$ cat config.mk
export PLATFORM = asap7
export DESIGN_NAME = stream_flow_controller_flat
export DESIGN_NICKNAME = d
export VERILOG_FILES = /design/src/rtl/stream_flow_if.sv /design/src/rtl/stream_flow_controller.sv /design/src/flat_wrapper.sv
export SDC_FILE = /design/constraint.sdc
export NUM_CORES = 1
export LEC_CHECK = 0
export ABC_AREA = 1
export BUFFER_PORTS_ARGS = -buffer_cell BUFx2_ASAP7_75t_R
export CAP_MARGIN = 20
export CORE_AREA = 1 1 9.5 9.7
export CORNER = BC
export CTS_CLUSTER_DIAMETER = 40
export DETAILED_ROUTE_END_ITERATION = 16
export DIE_AREA = 0 0 10.5 10.7
export HOLD_SLACK_MARGIN = 3.0
export PLACE_DENSITY = 0.7
export RECOVER_POWER = 25
export SETUP_SLACK_MARGIN = 50.0
export SLEW_MARGIN = 5
export SYNTH_ARGS = -nofsm -noshare
export SYNTH_HDL_FRONTEND = slang
export SYNTH_SLANG_ARGS = --single-unit
$ cat constraint.sdc
# times in ps, capacitances in fF
create_clock -name clk -period 530 [get_ports clk]
set_input_delay 0 -clock clk [delete_from_list [all_inputs] [get_ports clk]]
set_output_delay 0 -clock clk [all_outputs]
set_load 2 [all_outputs]
$ cat src/rtl/stream_flow_if.sv
// stream_flow_if: FIFO-side handshake between the stream flow controller and the sample FIFO
interface stream_flow_if #(parameter int LEVEL_W = 5);
  logic frame_req;
  logic [LEVEL_W-1:0] fifo_level;
  logic write_en;
  logic read_en;
  logic fifo_flush;
  modport master (input frame_req, fifo_level, output write_en, read_en, fifo_flush);
  modport slave (output frame_req, fifo_level, input write_en, read_en, fifo_flush);
endinterface

$ cat src/rtl/stream_flow_controller.sv
// stream_flow_controller: sequences lock, frame sync, FIFO priming and playback with under/overrun recovery
module stream_flow_controller #(
  parameter int DEPTH = 16,
  parameter int LEVEL_W = 5,
  parameter int PRIME_LEVEL = 8,
  parameter int LOCK_CYCLES = 1024
) (
  input  logic clk,
  input  logic rst,
  input  logic pll_lock,
  input  logic fclk_in,
  stream_flow_if.master bus,
  output logic mute,
  output logic [2:0] state,
  output logic [7:0] underrun_cnt,
  output logic [7:0] overrun_cnt,
  output logic led_r,
  output logic led_g,
  output logic led_b
);
  localparam int CNT_W = $clog2(LOCK_CYCLES + 1);
  typedef enum logic [2:0] {IDLE = 3'd0, SYNC = 3'd1, PRIME = 3'd2, RUN = 3'd3, RECOVER = 3'd4} state_t;
  state_t cur, nxt;
  logic [1:0] lock_sync;
  logic [2:0] fclk_sync;
  logic [CNT_W-1:0] lock_cnt;
  logic lock, fedge, full, empty, ovr, unr, fe_seen, wr, rd, flush;
  assign lock = lock_sync[1];
  assign fedge = fclk_sync[1] & ~fclk_sync[2];
  assign full = bus.fifo_level == LEVEL_W'(DEPTH);
  assign empty = bus.fifo_level == '0;
  // lock loss outranks boundary events, so they are gated by lock
  assign ovr = lock & fedge & full & (cur == PRIME || cur == RUN);
  assign unr = lock & bus.frame_req & empty & (cur == RUN);
  always_comb begin
    nxt = cur;
    wr = 1'b0;
    rd = 1'b0;
    flush = 1'b0;
    if (cur != IDLE && !lock) begin
      nxt = IDLE;
      flush = cur != RECOVER;
    end else begin
      case (cur)
        IDLE: nxt = (lock && lock_cnt == CNT_W'(LOCK_CYCLES - 1)) ? SYNC : IDLE;
        SYNC: nxt = (fedge && fe_seen) ? PRIME : SYNC;
        PRIME: begin
          wr = fedge & ~full;
          nxt = ovr ? RECOVER : (bus.fifo_level >= LEVEL_W'(PRIME_LEVEL)) ? RUN : PRIME;
        end
        RUN: begin
          wr = fedge & ~full & ~unr;
          rd = bus.frame_req & ~empty & ~ovr;
          nxt = (ovr || unr) ? RECOVER : RUN;
        end
        RECOVER: nxt = SYNC;
        default: nxt = IDLE;
      endcase
      flush = nxt == RECOVER;
    end
  end
  always_ff @(posedge clk) begin
    if (rst) begin
      cur <= IDLE;
      lock_sync <= '0;
      fclk_sync <= '0;
      lock_cnt <= '0;
      fe_seen <= 1'b0;
      mute <= 1'b1;
      bus.write_en <= 1'b0;
      bus.read_en <= 1'b0;
      bus.fifo_flush <= 1'b0;
      underrun_cnt <= '0;
      overrun_cnt <= '0;
    end else begin
      cur <= nxt;
      lock_sync <= {lock_sync[0], pll_lock};
      fclk_sync <= {fclk_sync[1:0], fclk_in};
      lock_cnt <= (cur == IDLE && lock && nxt == IDLE) ? lock_cnt + 1'b1 : '0;
      fe_seen <= cur == SYNC && nxt == SYNC && (fe_seen || fedge);
      mute <= nxt != RUN;
      bus.write_en <= wr;
      bus.read_en <= rd;
      bus.fifo_flush <= flush;
      if (unr && underrun_cnt != 8'hff) underrun_cnt <= underrun_cnt + 8'd1;
      if (ovr && overrun_cnt != 8'hff) overrun_cnt <= overrun_cnt + 8'd1;
    end
  end
  assign state = cur;
  assign led_r = ~(cur == IDLE || cur == RECOVER);
  assign led_g = ~(cur == RUN);
  assign led_b = ~(cur == SYNC || cur == PRIME || cur == RECOVER);
endmodule
$ cat src/flat_wrapper.sv
// flat-port wrapper written by rule: the top's interface ports become plain ports
module stream_flow_controller_flat 
#(
  parameter int DEPTH = 16,
  parameter int LEVEL_W = 5,
  parameter int PRIME_LEVEL = 8,
  parameter int LOCK_CYCLES = 1024
)
  (clk, rst, pll_lock, fclk_in, mute, state, underrun_cnt, overrun_cnt, led_r, led_g, led_b, bus_frame_req, bus_fifo_level, bus_write_en, bus_read_en, bus_fifo_flush);
  stream_flow_if #(.LEVEL_W(LEVEL_W)) bus_i ();
  input  logic clk;
  input  logic rst;
  input  logic pll_lock;
  input  logic fclk_in;
  output logic mute;
  output logic [2:0] state;
  output logic [7:0] underrun_cnt;
  output logic [7:0] overrun_cnt;
  output logic led_r;
  output logic led_g;
  output logic led_b;
  input wire logic [$bits(bus_i.frame_req)-1:0] bus_frame_req;
  input wire logic [$bits(bus_i.fifo_level)-1:0] bus_fifo_level;
  output wire logic [$bits(bus_i.write_en)-1:0] bus_write_en;
  output wire logic [$bits(bus_i.read_en)-1:0] bus_read_en;
  output wire logic [$bits(bus_i.fifo_flush)-1:0] bus_fifo_flush;
  assign bus_i.frame_req = bus_frame_req;
  assign bus_i.fifo_level = bus_fifo_level;
  assign bus_write_en = bus_i.write_en;
  assign bus_read_en = bus_i.read_en;
  assign bus_fifo_flush = bus_i.fifo_flush;
  stream_flow_controller #(.DEPTH(DEPTH), .LEVEL_W(LEVEL_W), .PRIME_LEVEL(PRIME_LEVEL), .LOCK_CYCLES(LOCK_CYCLES)) u_core (.clk(clk), .rst(rst), .pll_lock(pll_lock), .fclk_in(fclk_in), .bus(bus_i), .mute(mute), .state(state), .underrun_cnt(underrun_cnt), .overrun_cnt(overrun_cnt), .led_r(led_r), .led_g(led_g), .led_b(led_b));
endmodule
==> flow_summary.yaml <==
status:
  status: "finished clean"
detailed_routing:
  drt-pass1-iter-count: 2
  drc: 0
  ant_nets: 0
  avgViaCountPerCell: 5.64
  routed_wl_um: 481
  vias: 2052
  drt_iter0_drc: 25
  wl_per_cell_um: 1.32
timing:
  fmax_ghz: 4.23
  period_needed_ps: 237
  rsz0062_at_grt: "no"
  setup-tns-final_ps: 0
  post-route-period-util_pct: 44.6
  layout_setup_ws_ps: 293
  finalHoldViolCount: 0
  worstMarginPinSlew_ps: 190
  fin_skew_ps: 2.86
  setup_viol: 0
  hold_ws_ps: 6.24
  slew_headroom_pct: 40.8
  maxSlewViolCount: 0
yosys:
  synthesis.nets: 260
  yosysTopAreaCell: "DFFHQNx1"
  synth.distinct_cells: 28
  synthDominantCellAreaShare_pct: 33.6
  synth_area_um2: 34.8
  async_reset_ff_share_pct: 0
  syn-mean-instance-area_um2: 0.139
  synth_flop_cell: "DFFHQNx1"
  yosysSeqAreaShare_pct: 33.6
  synth_cells: 250
  synthTopCellsByArea: "DFFHQNx1 34%, NOR3x2 10%, NOR2x1 7.6%, NAND2x1 5.5%, XOR2x2 5.5%"
  yosysWarnings: 1
  ys_ff_latch: 40
placed_design:
  dp.cells: 341
  dpl.hpwl_um: 380
  place_congestion: 0.519
  dpl_cell_area_um2: 38.4
  port_buffers: 35
  pre_cts_slack_ps: 292
layout:
  diodes: 0
  final_common_cell: "BUFx2"
  layout_common_cells: "57 x BUFx2, 40 x INVx1, 40 x DFFHQNx1, 30 x NOR2x1, 22 x NAND2x1"
  drive_above_1_share_pct: 38.7
  fin_nets: 311
  fin_area_um2: 40.1
  instances_no_fill: 364
  fin_util_pct: 56.9
  area_growth_pct: 15.4
  nFillCells: 387
floorplan:
  io_pins: 36
  core_um2: 70.5
  die-area_um2: 112
  initial_utilization_pct: 49.3
  die_width_um: 10.5
  fp.dieH_um: 10.7
  row_count: 31
grt:
  grt_use_total_pct: 5.79
  grt_pass1_wl_um: 846
  first_global_vias: 2028
  overflow: 0
  grt_max_degree: 15
pwr:
  irDropWorstVdd_mv: 1.21
  switchingPower_mw: 0.0422
  power_frac_comb_pct: 5.8
  power_mw: 0.182
  p_seq_share_pct: 62.6
  switching_share_pct: 23.1
  power_leakage_nw: 23.4
  power.density_mw_per_mm2: 4540
  p_int_mw: 0.140
  clockPowerShare_pct: 31.6
min_path:
  hold_depth: 4
  hp-class: "primary input to flip-flop"
worst_setup_path:
  arrival_ps: 270
  start_kind: "flip-flop"
  rr_worst_depth: 7
  path_cells: "NOR3x2 -> NAND2x2 -> NOR2x2 -> NOR3x2 -> NOR2x2 -> NAND2x2 -> NOR3x2"
  end_kind: "flip-flop"
  required_ps: 564
  critPathKind: "flip-flop to flip-flop"
  critPathSlowestCell: "DFFHQNx1"
  crit_top_cell: "NOR3x2"
  cp_max_fo: 14
  cp_slowest_stage_delay_ps: 63
cts:
  clock-sinks: 40
  cts_resized: 0
  cts_buffers: 5
  cts-htree-levels: 2
  tritoncts: "built"
  cts_root_buf: "BUFx2"
  clockBufferDepth: 2
  clkSlewWorstSetupHoldPaths_ps: 25
  ctsHoldBuffers: 15
  post-cts-setup-buffer-count: 0
  clk_latency_ps: 38
run:
  maxCapViolCount: 0
[power groups by stage]
stage	Sequential [mW]	Clock, mW	Combinational, mW
5_1_grt	0.114	0.0619	0.0110
4_1_cts	0.114	0.0594	0.0106
3_5_place_dp	0.119	0	0.00832
2_1_floorplan	0.119	0	0.00648
3_3_place_gp	0.119	0	0.00825
6_report	0.114	0.0576	0.0105
[cells in the mapped netlist, drive strengths merged, types with 3 or more instances]
master and number:
INV 44, DFFHQN 40, NOR2 35, NAND2 27
AOI21 16, NOR3 16, XOR2 12, OAI21 10
AO21 9, NAND3 9, AND2 7, BUF 6
AND3 5, XNOR2 4, OA21 3
[critical path: cells and delay by family (launching register included)]
kind	cells	cell delay [ps]
and+or+nand+nor	7	162
DFF	1	63
[logic make-up after synthesis]
group	Yosys count	share of synthesized area (%)
simple gates	104	38.6
flops	40	33.6
compound gates	40	12.5
xor+xnor	16	7.38
buf+inv	50	7.89
[per-layer routing]
| metal | global-route usage, % | wire length [um] | vias to the layer above |
|---|---|---|---|
| M7 | 0 | 0 | - |
| M6 | 0 | 0 | 0 |
| M5 | 2.14 | 15 | 0 |
| M4 | 2.27 | 40 | 21 |
| M3 | 10.8 | 220 | 72 |
| M2 | 13.2 | 205 | 1089 |
| M1 | - | - | 870 |
[registers in the layout, summed over array words and instances, names as in the netlist]
| signal | count |
|---|---|
| u_core.lock_cnt | 11 |
| u_core.overrun_cnt | 8 |
| u_core.underrun_cnt | 8 |
| u_core.fclk_sync | 3 |
| u_core.state | 3 |
| u_core.lock_sync | 2 |
| u_core.bus.fifo_flush | 1 |
| u_core.bus.read_en | 1 |
| u_core.bus.write_en | 1 |
| u_core.fe_seen | 1 |
| u_core.mute | 1 |
[worst paths after layout]
check	startpoint	to	slack (ps)
min reg2reg	u_core.lock_sync[0]	u_core.lock_sync[1]	32
max reg2reg	u_core.state[1]	u_core.lock_cnt[2]	293
max	u_core.state[1]	u_core.lock_cnt[2]	293
min	bus_fifo_level[1]	u_core.bus.write_en	6
[layout make-up]
cell class,count,area [um^2],area share [%]
timing repair buffer,50,3.65,9.08
tap,62,1.81,4.51
multi-input combinational,160,20.4,50.7
sequential,40,11.7,29.1
inverter,44,2.03,5.05
clock buffer,8,0.627,1.56
Power figures use the tool's default switching activity.
